[src/rtl/out_sel_decode_pkg.sv]
// Shared router-port constants for the output-stage select decoder.
// Replaces the global.v defines used by the allocator and crossbar.
package out_sel_decode_pkg;

  localparam int DEF_NUM_PORT     = 5;
  localparam int DEF_LOG_NUM_PORT = 3;
  localparam int DEF_CNT_W        = 16;
  localparam int SEL_NONE         = 7;

  typedef enum logic [DEF_LOG_NUM_PORT-1:0] {
    PORT_N    = 3'd0,
    PORT_E    = 3'd1,
    PORT_S    = 3'd2,
    PORT_W    = 3'd3,
    PORT_L    = 3'd4,
    PORT_NONE = 3'd7
  } port_e;

endpackage

[src/rtl/out_sel_decode_sel_dec.sv]
// Combinational decode of one binary output code into a one-hot request.
// Codes past the last port (other than the "no port" code) flag illegal.
module sel_dec
  import out_sel_decode_pkg::*;
#(
  parameter int NUM_PORT     = DEF_NUM_PORT,
  parameter int LOG_NUM_PORT = DEF_LOG_NUM_PORT
) (
  input  logic                    i_valid,
  input  logic [LOG_NUM_PORT-1:0] i_code,
  output logic [NUM_PORT-1:0]     o_req,
  output logic                    o_illegal
);

  always_comb begin
    o_req     = '0;
    o_illegal = 1'b0;
    if (i_valid) begin
      if (int'(i_code) < NUM_PORT) begin
        o_req = NUM_PORT'(1) << i_code;
      end else if (int'(i_code) != SEL_NONE) begin
        o_illegal = 1'b1;
      end
    end
  end

endmodule

[src/rtl/out_sel_decode.sv]
// Router output-stage decoder: per-input codes -> registered one-hot crossbar columns.
// Optional per-output flit counters are built when OUT_SEL_STATS_EN is defined.
module out_sel_decode
  import out_sel_decode_pkg::*;
#(
  parameter int NUM_PORT     = DEF_NUM_PORT,
  parameter int LOG_NUM_PORT = DEF_LOG_NUM_PORT,
  parameter int CNT_W        = DEF_CNT_W
) (
  input  logic                             clk,
  input  logic                             reset,
  input  logic                             en,
  input  logic [NUM_PORT-1:0]              in_valid,
  input  logic [NUM_PORT*LOG_NUM_PORT-1:0] in_sel,
  output logic [NUM_PORT*NUM_PORT-1:0]     xbar_sel,
  output logic [NUM_PORT-1:0]              out_valid,
  output logic                             conflict,
  output logic                             illegal_sel,
`ifdef OUT_SEL_STATS_EN
  output logic [NUM_PORT*CNT_W-1:0]        stat_cnt,
  input  logic                             stat_clr,
`endif
  input  logic                             err_clr
);

  logic [NUM_PORT-1:0]          w_req [NUM_PORT];
  logic [NUM_PORT-1:0]          w_ill;
  logic [NUM_PORT*NUM_PORT-1:0] w_xbar;
  logic [NUM_PORT-1:0]          w_outValid;
  logic                         w_conflict;
  logic                         w_illegal;

  logic [NUM_PORT*NUM_PORT-1:0] r_xbar;
  logic [NUM_PORT-1:0]          r_outValid;
  logic                         r_conflict;
  logic                         r_illegal;

  for (genvar gi = 0; gi < NUM_PORT; gi++) begin : g_dec
    sel_dec #(
      .NUM_PORT    (NUM_PORT),
      .LOG_NUM_PORT(LOG_NUM_PORT)
    ) u_selDec (
      .i_valid  (in_valid[gi]),
      .i_code   (in_sel[gi*LOG_NUM_PORT +: LOG_NUM_PORT]),
      .o_req    (w_req[gi]),
      .o_illegal(w_ill[gi])
    );
  end

  // Each output column grants its lowest-index requester; any extra requester is a conflict.
  always_comb begin : p_arb
    logic [NUM_PORT-1:0] col;
    w_xbar     = '0;
    w_outValid = '0;
    w_conflict = 1'b0;
    for (int o = 0; o < NUM_PORT; o++) begin
      col = '0;
      for (int i = 0; i < NUM_PORT; i++) begin
        col[i] = w_req[i][o];
      end
      w_xbar[o*NUM_PORT +: NUM_PORT] = col & (~col + NUM_PORT'(1));
      w_outValid[o] = |col;
      if ((col & (col - NUM_PORT'(1))) != '0) begin
        w_conflict = 1'b1;
      end
    end
    w_illegal = |w_ill;
  end

  always_ff @(posedge clk) begin
    if (!reset) begin
      r_xbar     <= '0;
      r_outValid <= '0;
      r_conflict <= 1'b0;
      r_illegal  <= 1'b0;
    end else begin
      if (en) begin
        r_xbar     <= w_xbar;
        r_outValid <= w_outValid;
      end
      // A fresh error outranks a clear landing in the same cycle.
      if (en && w_conflict) begin
        r_conflict <= 1'b1;
      end else if (err_clr) begin
        r_conflict <= 1'b0;
      end
      if (en && w_illegal) begin
        r_illegal <= 1'b1;
      end else if (err_clr) begin
        r_illegal <= 1'b0;
      end
    end
  end

  assign xbar_sel    = r_xbar;
  assign out_valid   = r_outValid;
  assign conflict    = r_conflict;
  assign illegal_sel = r_illegal;

`ifdef OUT_SEL_STATS_EN
  logic [CNT_W-1:0] r_cnt [NUM_PORT];

  // Counters saturate rather than wrap; a clear beats a same-cycle increment.
  always_ff @(posedge clk) begin
    if (!reset || stat_clr) begin
      for (int o = 0; o < NUM_PORT; o++) begin
        r_cnt[o] <= '0;
      end
    end else if (en) begin
      for (int o = 0; o < NUM_PORT; o++) begin
        if (w_outValid[o] && (r_cnt[o] != '1)) begin
          r_cnt[o] <= r_cnt[o] + CNT_W'(1);
        end
      end
    end
  end

  for (genvar go = 0; go < NUM_PORT; go++) begin : g_stat
    assign stat_cnt[go*CNT_W +: CNT_W] = r_cnt[go];
  end
`endif

endmodule
[config.mk]
export PLATFORM = asap7
export DESIGN_NAME = out_sel_decode
export DESIGN_NICKNAME = d
export VERILOG_FILES = /design/src/rtl/out_sel_decode_pkg.sv /design/src/rtl/out_sel_decode_sel_dec.sv /design/src/rtl/out_sel_decode.sv
export SDC_FILE = /design/constraint.sdc
export NUM_CORES = 1
export LEC_CHECK = 0
export BUFFER_PORTS_ARGS = -buffer_cell BUFx2_ASAP7_75t_R
export CAP_MARGIN = 20
export CORE_MARGIN = 1.5
export CORE_UTILIZATION = 42
export CORNER = BC
export CTS_CLUSTER_DIAMETER = 15
export DETAILED_ROUTE_END_ITERATION = 16
export PLACE_DENSITY = 0.66
export SLEW_MARGIN = 10
export SYNTH_ARGS = -nofsm -noshare
export SYNTH_HDL_FRONTEND = slang
export SYNTH_SLANG_ARGS = --single-unit
[constraint.sdc]
# times in ps, capacitances in fF
create_clock -name clk -period 370 [get_ports clk]
set_input_delay 18.5 -clock clk [delete_from_list [all_inputs] [get_ports clk]]
set_output_delay 18.5 -clock clk [all_outputs]
set_load 5 [all_outputs]
==> metrics.cfg, run 1 <==
[outcome]
result_of_the_run=complete, no violations

[synthesis]
synth.lib_cells_used.distinct=30
netlist_area_um2=29.1
sequential_cell_area_fraction_in_the_yosys_report_pct=32.0
syn-instance-count=264
synthesized_area_divided_by_synthesized_cell_count_um2=0.110
ys_seq_elements=32
postSynthNetCount=288
yosysWarningCount=1

[run]
number_of_violations_of_the_max_capacitance_limit=0

[global_route]
first_pass_grt_wire_length_um=1010
pin_count_of_the_biggest_net_entering_global_routing=50
globalRouteTotalUtil_pct=6.16
grt.overflow.total=0
first_global_vias=2245

[cells_and_area]
antenna_cells_inserted=0
flow.area_growth_from_synthesis_pct=19.3
finalNetCount=340
drive_gt1_share_pct=38.0

[floorplan]
core_area_um2=67.4
die_height_um=11.3
horizontal_die_dimension_um=11.3
core.rowCount=30
die_area_um2=128
start_util_pct=43.3
num_io_pins=56

[sta]
clock_skew_ps=0
final-hold-violation-count=0
final-setup-viol-count=0
setup_ws_ps=192
grt_setup_unrepaired=false
fmax_mhz=5610
final.setup.tns_ps=0
worst_slew_pin_slew_ps=147
pins_over_their_slew_limit=0
fin_crit_sh_pct=48.2
post-route-min-period_ps=178
worst_slew_margin_relative_to_its_limit_pct=54.1

[routing]
drtPass1Iterations=3
routed-via-count=2348
wire_per_inst_um=1.68
antenna_left=0
route.detailed.vias_per_inst=6.24
route.detailed.drc=0
drt_first_iter_violations=72
drt-total-wl_um=631

[place]
place.port_buffers=55
gp_congestion=0.512
hpwl_um=506
dp_worst_setup_slack_ps=142

[clock_tree]
clock_tree_root=BUFx2_ASAP7_75t_R
cts-root-to-sink-buffers=2
clock_tree_from_tritoncts=built
clock-sinks=32
cts-resized-gates=0
ctsHtreeMaxLevel=2
numCtsBuffers=5
cts.clk_slew.worst_paths_ps=22
postCtsSetupRepairBufs=0
cts.hold.buffers_added=0
worst_skew_pair.late_latency_ps=37

[power_and_ir_drop]
max_vdd_drop_mv=1.51
design_power_total_uw=286
cellPowerDensity_mw_per_mm2=8240
static-leakage-power_uw=0.0224

[worst_hold_path]
hp-class=input pin to flop

[critical_path]
reg2reg_slack_ps=219
critical_path.max_fanout=49
critical_path.cell_chain=BUFx2 -> INVx1 -> OR3x1 -> OA211x2
crit_required_ps=405
worstSetupPathType=input pin to flop
cp.arrival_ps=214
start_kind=input pin
critical_path_end_type=flop
crit_path_top_delay_cell=INVx1_ASAP7_75t_R
worst_path_largest_cell_delay_ps=68

[placed cells by master (no fill, tap or decap), types with 8 or more instances in the layout]
cell type             instances
AND2x2_ASAP7_75t_R           13
BUFx2_ASAP7_75t_R            61
NOR2x1_ASAP7_75t_R           30
OA211x2_ASAP7_75t_R          11
AND4x1_ASAP7_75t_R           17
AND3x1_ASAP7_75t_R           14
DFFHQNx1_ASAP7_75t_R         32
OR4x1_ASAP7_75t_R            10
OA21x2_ASAP7_75t_R           18
NAND2x1_ASAP7_75t_R           8
INVx1_ASAP7_75t_R            62
[state kept, by name, summed over array words and instances (netlist names)]
name,cells
conflict,1
out_valid,5
xbar_sel,25
illegal_sel,1
[worst paths after layout]
kind,cells after the start,end,startpoint
setup reg to reg,5,conflict$_SDFFE_PN0P_,conflict$_SDFFE_PN0P_
hold reg to reg,2,xbar_sel[8]$_SDFFE_PN0P_,xbar_sel[8]$_SDFFE_PN0P_
setup / recovery,4,out_valid[3]$_SDFFE_PN0P_,en
hold / removal,4,illegal_sel$_SDFFE_PN0P_,err_clr
[synth_stat cells]
cell	number	area, µm²
INVx1_ASAP7_75t_R	62	2.71
DFFHQNx1_ASAP7_75t_R	32	9.33
NOR2x1_ASAP7_75t_R	30	2.62
OA21x2_ASAP7_75t_R	18	1.84
AND4x1_ASAP7_75t_R	17	1.74
AND3x1_ASAP7_75t_R	14	1.22
AND2x2_ASAP7_75t_R	13	1.14
OA211x2_ASAP7_75t_R	11	1.28
OR4x1_ASAP7_75t_R	10	1.02
BUFx2_ASAP7_75t_R	9	0.656
NAND2x1_ASAP7_75t_R	8	0.700
AO21x1_ASAP7_75t_R	6	0.525
OR3x1_ASAP7_75t_R	6	0.525
XOR2x2_ASAP7_75t_R	5	0.802
AND4x2_ASAP7_75t_R	3	0.350
AO221x1_ASAP7_75t_R	3	0.437
AND5x1_ASAP7_75t_R	2	0.233
AO33x2_ASAP7_75t_R	2	0.292
OR2x2_ASAP7_75t_R	2	0.175
AND3x2_ASAP7_75t_R	1	0.102
AO22x1_ASAP7_75t_R	1	0.131
AO32x1_ASAP7_75t_R	1	0.117
AOI21x1_ASAP7_75t_R	1	0.117
BUFx6f_ASAP7_75t_R	1	0.146
NOR2x2_ASAP7_75t_R	1	0.146
NOR3x1_ASAP7_75t_R	1	0.160
OA22x2_ASAP7_75t_R	1	0.146
OA31x2_ASAP7_75t_R	1	0.219
OAI22x1_ASAP7_75t_R	1	0.146
OR5x1_ASAP7_75t_R	1	0.117
[cells by family (layout without fill, tap and decap cells)]
| family | after synthesis | after routing | synth area share, % |
|---|---|---|---|
| AOI/OAI and AO/OA | 46 | 46 | 18.0 |
| and+or+nand+nor | 109 | 109 | 35.2 |
| xor gates and xnor gates | 5 | 5 | 2.75 |
| buffers and inverters | 72 | 124 | 12.1 |
| DFF | 32 | 32 | 32.0 |
[critical path: cells and delay by family]
| family | cells | cell delay (ps) |
|---|---|---|
| and+or+nand+nor | 1 | 34 |
| buffers and inverters | 2 | 132 |
| AOI/OAI and AO/OA | 1 | 27 |
[layer usage]
layer	global-route usage (%)	routed length, µm
M2	13.1	252
M3	12.0	287
M4	2.59	58
M5	2.34	33
M6	0	0
M7	0	0
[through the flow]
| step | cells | utilization (%) | hold slack [ps] | area, µm² |
|---|---|---|---|---|
| 2_1_floorplan | 264 | - | 32.4 | 29.1 |
| 3_3_place_gp | 369 | 50.6 | 49.8 | 34.1 |
| 3_5_place_dp | 369 | 50.6 | 49.5 | 34.1 |
| 4_1_cts | 376 | 51.6 | 12.1 | 34.8 |
| 5_1_grt | 376 | 51.6 | 11.7 | 34.8 |
| 6_report | 376 | 51.6 | 12.4 | 34.8 |
[report_power, final]
group	internal (µW)	switching [µW]	leakage (µW)	total [µW]
combinational	28.1	37.9	0.0166	66.1
sequential	135	2.07	0.00524	137
clock	39.8	43.7	0.000489	83.5
[layout make-up]
cell class	instances	area (µm²)
tap	60	1.75
clock buffer	7	0.671
sequential	32	9.33
timing repair buffer	55	4.01
fill	408	32.6
multi-input combinational	160	16.3
inverter	62	2.71
Power figures use the tool's default switching activity.
==> run 2: changes to the inputs <==
PLACE_DENSITY = 0.69   (was 0.66)
clock period = 155 ps   (was 370 ps; I/O delays follow)
==> metrics.cfg, run 2 (same netlist as run 1, synthesis figures left out) <==
[clock_tree]
worst_skew_pair.late_latency_ps=37  ; about the same
postCtsSetupRepairBufs=0  ; unchanged
cts-root-to-sink-buffers=2  ; unchanged
clock-sinks=32  ; unchanged
clock_tree_from_tritoncts=built  ; unchanged
clock_tree_root=BUFx2_ASAP7_75t_R  ; unchanged
ctsHtreeMaxLevel=2  ; unchanged
cts-resized-gates=0  ; unchanged
numCtsBuffers=5  ; unchanged
cts.clk_slew.worst_paths_ps=23  ; was 22 ps
cts.hold.buffers_added=0  ; unchanged

[routing]
drt_first_iter_violations=64  ; was 72
drt-total-wl_um=651  ; was 631 µm
antenna_left=0  ; unchanged
route.detailed.drc=0  ; unchanged
route.detailed.vias_per_inst=6.11  ; was 6.24
routed-via-count=2481  ; was 2,348
drtPass1Iterations=3  ; unchanged
wire_per_inst_um=1.60  ; was 1.68 µm

[global_route]
grt_busiest_layer=M2  ; unchanged
grt.overflow.total=0  ; unchanged
globalRouteTotalUtil_pct=6.39  ; was 6.16%
globalRoutem3Util_pct=11.9  ; was 12.0%
globalRoutem4Util_pct=2.68  ; was 2.59%
first_pass_grt_wire_length_um=1040  ; was 1010 µm
first_global_vias=2308  ; was 2,245
gr-usage-m2_pct=14.5  ; was 13.1%
pin_count_of_the_biggest_net_entering_global_routing=49  ; was 50

[cells_and_area]
drive_gt1_share_pct=43.4  ; was 38.0%
layout.cells.non_filler=406  ; was 376
number_of_fill_cells_in_the_layout=419  ; was 408
flow.area_growth_from_synthesis_pct=28.4  ; was 19.3%
layout.cells.most_common_list=62 x INVx1_ASAP7_75t_R, 60 x BUFx2_ASAP7_75t_R, 32 x DFFHQNx1_ASAP7_75t_R  ; was 62 x INVx1_ASAP7_75t_R, 61 x BUFx2_ASAP7_75t_R, 32 x DFFHQNx1_ASAP7_75t_R
largest_register_ffs=25  ; unchanged
finalNetCount=369  ; was 340
antenna_cells_inserted=0  ; unchanged
layout_commonest_cell=INVx1_ASAP7_75t_R  ; unchanged

[sta]
grt_setup_unrepaired=false  ; unchanged
fmax_mhz=6600
pins_over_their_slew_limit=0  ; unchanged
fin_crit_sh_pct=97.8
worst_slew_margin_relative_to_its_limit_pct=76.2  ; was 54.1%
final-hold-violation-count=0  ; unchanged
hold_slack_ps=1.38  ; was 12.4 ps
post-route-min-period_ps=152
worst_slew_pin_slew_ps=76.0  ; was 147 ps
clock_skew_ps=0  ; unchanged
final-setup-viol-count=0  ; unchanged

[critical_path]
critical_path_end_type=flop  ; unchanged
critical_path.max_fanout=2  ; was 49
crit_required_ps=195  ; was 405 ps
cp.arrival_ps=192  ; was 214 ps
worstSetupPathType=flop to flop  ; was input pin to flop
worst_setup_path_startpoint=conflict$_SDFFE_PN0P_  ; was en
start_kind=flop  ; was input pin
crit-reg2reg-launch=conflict$_SDFFE_PN0P_  ; unchanged

[place]
placed_cells_incl_taps=398  ; was 369
hpwl_um=533  ; was 506 µm
gp_congestion=0.523  ; was 0.512
place.port_buffers=55  ; unchanged

[power_and_ir_drop]
design_power_total_uw=692  ; was 286 µW
cellPowerDensity_mw_per_mm2=18500  ; was 8240 mW/mm²
static-leakage-power_uw=0.0251  ; was 0.0224 µW
max_vdd_drop_mv=3.95  ; was 1.51 mV

[floorplan]
start_util_pct=43.3  ; unchanged
core_area_um2=67.4  ; unchanged
horizontal_die_dimension_um=11.3  ; unchanged
die_height_um=11.3  ; unchanged
core.rowCount=30  ; unchanged
die_area_um2=128  ; unchanged
num_io_pins=56  ; unchanged

[run]
number_of_violations_of_the_max_capacitance_limit=0  ; unchanged

[worst_hold_path]
hold_startpoint=in_valid[1]  ; was err_clr
hp-class=input pin to flop  ; unchanged

[outcome]
result_of_the_run=complete, no violations  ; unchanged

run 2: stage by stage:
step / setup slack (ps) / utilization [%] / cell area (µm²) / TNS [ps]
finish: 3.43 / 55.6 / 37.4 / 0
detailed placement: -4.16 / 54.6 / 36.8 / -4.16
global placement: -3.05 / 54.6 / 36.8 / -3.05
global route: 1.87 / 55.6 / 37.4 / 0
floorplan: 6.25 / - / 29.1 / 0
CTS: 5.34 / 55.6 / 37.4 / 0
run 2: routing by layer:
| layer | routed length (µm) | share of wire [%] |
|---|---|---|
| M5 | 31 | 4.8 |
| M4 | 65 | 10 |
| M3 | 291 | 45 |
| M6 | 0 | 0 |
| M2 | 263 | 40 |
| M7 | 0 | 0 |
run 2: path summary, 6_finish.rpt:
check | endpoint | slack [ps] | cells after the start
max | conflict$_SDFFE_PN0P_ | 3 | 5
min reg2reg | xbar_sel[22]$_SDFFE_PN0P_ | 50 | 2
min | xbar_sel[1]$_SDFFE_PN0P_ | 1 | 3
max reg2reg | conflict$_SDFFE_PN0P_ | 3 | 5
run 2: cell type report:
class / instances / area, µm² / share of cell area [%]
Clock buffer: 7 / 0.598 / 1.60
Tap cell: 60 / 1.75 / 4.67
Inverter: 62 / 2.71 / 7.25
Clock inverter: 1 / 0.0729 / 0.195
Sequential cell: 32 / 9.33 / 24.9
Multi-Input combinational cell: 160 / 16.3 / 43.6
Timing Repair Buffer: 84 / 6.66 / 17.8
run 2: critical path, stage by stage, from the launching register on:
cell and delay, ps:
DFFHQNx1_ASAP7_75t_R 44, NOR2x1_ASAP7_75t_R 14, AO221x1_ASAP7_75t_R 24, AO221x1_ASAP7_75t_R 22
OR5x1_ASAP7_75t_R 32, OA31x2_ASAP7_75t_R 17
run 2: power breakdown:
group          leakage [µW]  total, µW  switching (µW)  internal [µW]
Sequential          0.00524        326            4.87            322
Combinational        0.0194        176            94.2           81.8
Clock              0.000440        190             112           77.8
Total                0.0251        692             211            481
==> run 3: changes to the inputs <==
BUFFER_PORTS_ARGS = -buffer_cell BUFx3_ASAP7_75t_R   (was -buffer_cell BUFx2_ASAP7_75t_R)
==> metrics.cfg, run 3 (same netlist as run 1, synthesis figures left out) <==
[cells_and_area]
antenna_cells_inserted=0  ; unchanged
flow.area_growth_from_synthesis_pct=30.0  ; was 28.4%
drive_gt1_share_pct=42.5  ; was 43.4%
finalNetCount=364  ; was 369
layout_commonest_cell=BUFx3_ASAP7_75t_R  ; was INVx1_ASAP7_75t_R
layout.cells.most_common_list=73 x BUFx3_ASAP7_75t_R, 62 x INVx1_ASAP7_75t_R, 32 x DFFHQNx1_ASAP7_75t_R  ; was 62 x INVx1_ASAP7_75t_R, 60 x BUFx2_ASAP7_75t_R, 32 x DFFHQNx1_ASAP7_75t_R
final_design_instance_area_without_fill_um2=37.9  ; was 37.4 µm²
largest_register_ffs=25  ; unchanged

[global_route]
first_pass_grt_wire_length_um=1030  ; was 1040 µm
globalRouteTotalUtil_pct=6.29  ; was 6.39%
first_global_vias=2264  ; was 2,308
grt.overflow.total=0  ; unchanged
pin_count_of_the_biggest_net_entering_global_routing=33  ; was 49

[critical_path]
start_kind=flop  ; unchanged
crit_required_ps=194  ; was 195 ps
worstSetupPathType=flop to flop  ; unchanged
reg2reg_slack_ps=5  ; was 3 ps
cp.arrival_ps=190  ; was 192 ps
crit-reg2reg-launch=conflict$_SDFFE_PN0P_  ; unchanged
rr_endpoint=conflict$_SDFFE_PN0P_  ; unchanged
critical_path_end_type=flop  ; unchanged
ff2ff_path_depth=5  ; unchanged
critical_path.max_fanout=2  ; unchanged

[worst_hold_path]
min_to=xbar_sel[23]$_SDFFE_PN0P_  ; was xbar_sel[1]$_SDFFE_PN0P_
worst_hold_path.num_cells=2  ; was 3
hold_startpoint=reset  ; was in_valid[1]
hp-class=input pin to flop  ; unchanged

[floorplan]
core_area_um2=67.4  ; unchanged
num_io_pins=56  ; unchanged
core.rowCount=30  ; unchanged
die_area_um2=128  ; unchanged
horizontal_die_dimension_um=11.3  ; unchanged
start_util_pct=43.3  ; unchanged
die_height_um=11.3  ; unchanged

[routing]
route.detailed.drc=0  ; unchanged
routed-via-count=2426  ; was 2,481
antenna_left=0  ; unchanged
wire_per_inst_um=1.61  ; was 1.60 µm
drt-total-wl_um=644  ; was 651 µm
drtPass1Iterations=4  ; was 3
drt_first_iter_violations=62  ; was 64
route.detailed.vias_per_inst=6.05  ; was 6.11

[power_and_ir_drop]
design_power_total_uw=717  ; was 692 µW
relative_contribution_of_the_clock_network_to_total_power_pct=29.1  ; was 27.4%
power_frac_seq_pct=45.5  ; was 47.1%
switching_share_pct=29.2  ; was 30.5%
internal_power_uw=508  ; was 481 µW
static-leakage-power_uw=0.0262  ; was 0.0251 µW
p_comb_share_pct=25.4  ; about the same
total_switching_power_uw=209  ; was 211 µW
max_vdd_drop_mv=4.55  ; was 3.95 mV
cellPowerDensity_mw_per_mm2=18900  ; was 18,500 mW/mm²

[clock_tree]
postCtsSetupRepairBufs=0  ; unchanged
clock_tree_from_tritoncts=built  ; unchanged
cts-root-to-sink-buffers=2  ; unchanged
ctsHtreeMaxLevel=2  ; unchanged
numCtsBuffers=5  ; unchanged
clock_tree_root=BUFx2_ASAP7_75t_R  ; unchanged
clock-sinks=32  ; unchanged
cts.clk_slew.worst_paths_ps=24  ; was 23 ps
worst_skew_pair.late_latency_ps=37  ; about the same

[sta]
fin_crit_sh_pct=97.0  ; was 97.8%
worst_slew_margin_relative_to_its_limit_pct=74.6  ; was 76.2%
final-setup-viol-count=0  ; unchanged
fmax_mhz=6650  ; was 6600 MHz
final-hold-violation-count=0  ; unchanged
post-route-min-period_ps=150  ; was 152 ps
clock_skew_ps=0  ; unchanged
worst_slew_pin_slew_ps=81.4  ; was 76.0 ps
pins_over_their_slew_limit=0  ; unchanged
grt_setup_unrepaired=false  ; unchanged

[place]
place.port_buffers=55  ; unchanged
gp_congestion=0.534  ; was 0.523
hpwl_um=527  ; was 533 µm
detailed_place.area_um2=36.9  ; was 36.8 µm²

[outcome]
result_of_the_run=complete, no violations  ; unchanged

[run]
number_of_violations_of_the_max_capacitance_limit=0  ; unchanged

==> run 3: layout make-up <==
| cell class | instances | area (µm²) |
|---|---|---|
| Clock buffer | 7 | 0.671 |
| Clock inverter | 1 | 0.0729 |
| Fill cell | 373 | 29.5 |
| Inverter | 62 | 2.71 |
| Multi-Input combinational cell | 160 | 16.3 |
| Sequential cell | 32 | 9.33 |
| Tap cell | 60 | 1.75 |
| Timing Repair Buffer | 79 | 7.04 |
==> run 3: worst max-delay path by stage <==
stage                           from                    end  slack, ps  depth (start not counted)
5_1_grt        conflict$_SDFFE_PN0P_  conflict$_SDFFE_PN0P_          1                          5
4_1_cts        conflict$_SDFFE_PN0P_  conflict$_SDFFE_PN0P_          5                          5
6_report       conflict$_SDFFE_PN0P_  conflict$_SDFFE_PN0P_          5                          5
2_1_floorplan  conflict$_SDFFE_PN0P_  conflict$_SDFFE_PN0P_          6                          5
3_5_place_dp             in_valid[1]  conflict$_SDFFE_PN0P_         -3                          7
3_3_place_gp               in_sel[5]  conflict$_SDFFE_PN0P_         -1                          7
==> run 3: stage by stage <==
step	std cells	setup TNS, ps	setup slack (ps)	util (%)	hold WS [ps]
after detailed placement	390	-4.41	-2.74	54.8	41.5
after global placement	390	-2.06	-1.43	54.8	41.4
after floorplan	264	0	6.25	-	21.6
final	401	0	4.67	56.2	1.94
after global routing	401	0	1.25	56.2	1.35
after CTS	400	0	5.27	56.1	0.0242
==> run 3: power groups by stage <==
stage          sequential (µW)  combinational, µW  clock (µW)
6_report                   326                182         208
5_1_grt                    327                190         221
3_3_place_gp               339                180           0
3_5_place_dp               339                181           0
2_1_floorplan              338                116           0
4_1_cts                    326                182         213
==> run 3: repair_timing <==
item	in CTS	in global routing
gates resized for setup	0	0
endpoints found under the hold margin	6	1
hold buffers	2	1
==> run 3: routing by layer <==
layer / up-vias / part of all wire, % / routed length, µm / track usage, %
M5: 0 / 4.2 / 27 / 1.98
M1: 1037 / - / - / -
M3: 145 / 45 / 287 / 11.5
M4: 32 / 11 / 69 / 2.91
M6: 0 / 0 / 0 / 0
M7: - / 0 / 0 / 0
M2: 1212 / 40 / 259 / 14.4
==> run 3: worst max-delay path: stages, from the launching register on <==
cell and delay, ps:
DFFHQNx1_ASAP7_75t_R 44, NOR2x1_ASAP7_75t_R 13, AO221x1_ASAP7_75t_R 24, AO221x1_ASAP7_75t_R 22
OR5x1_ASAP7_75t_R 32, OA31x2_ASAP7_75t_R 17
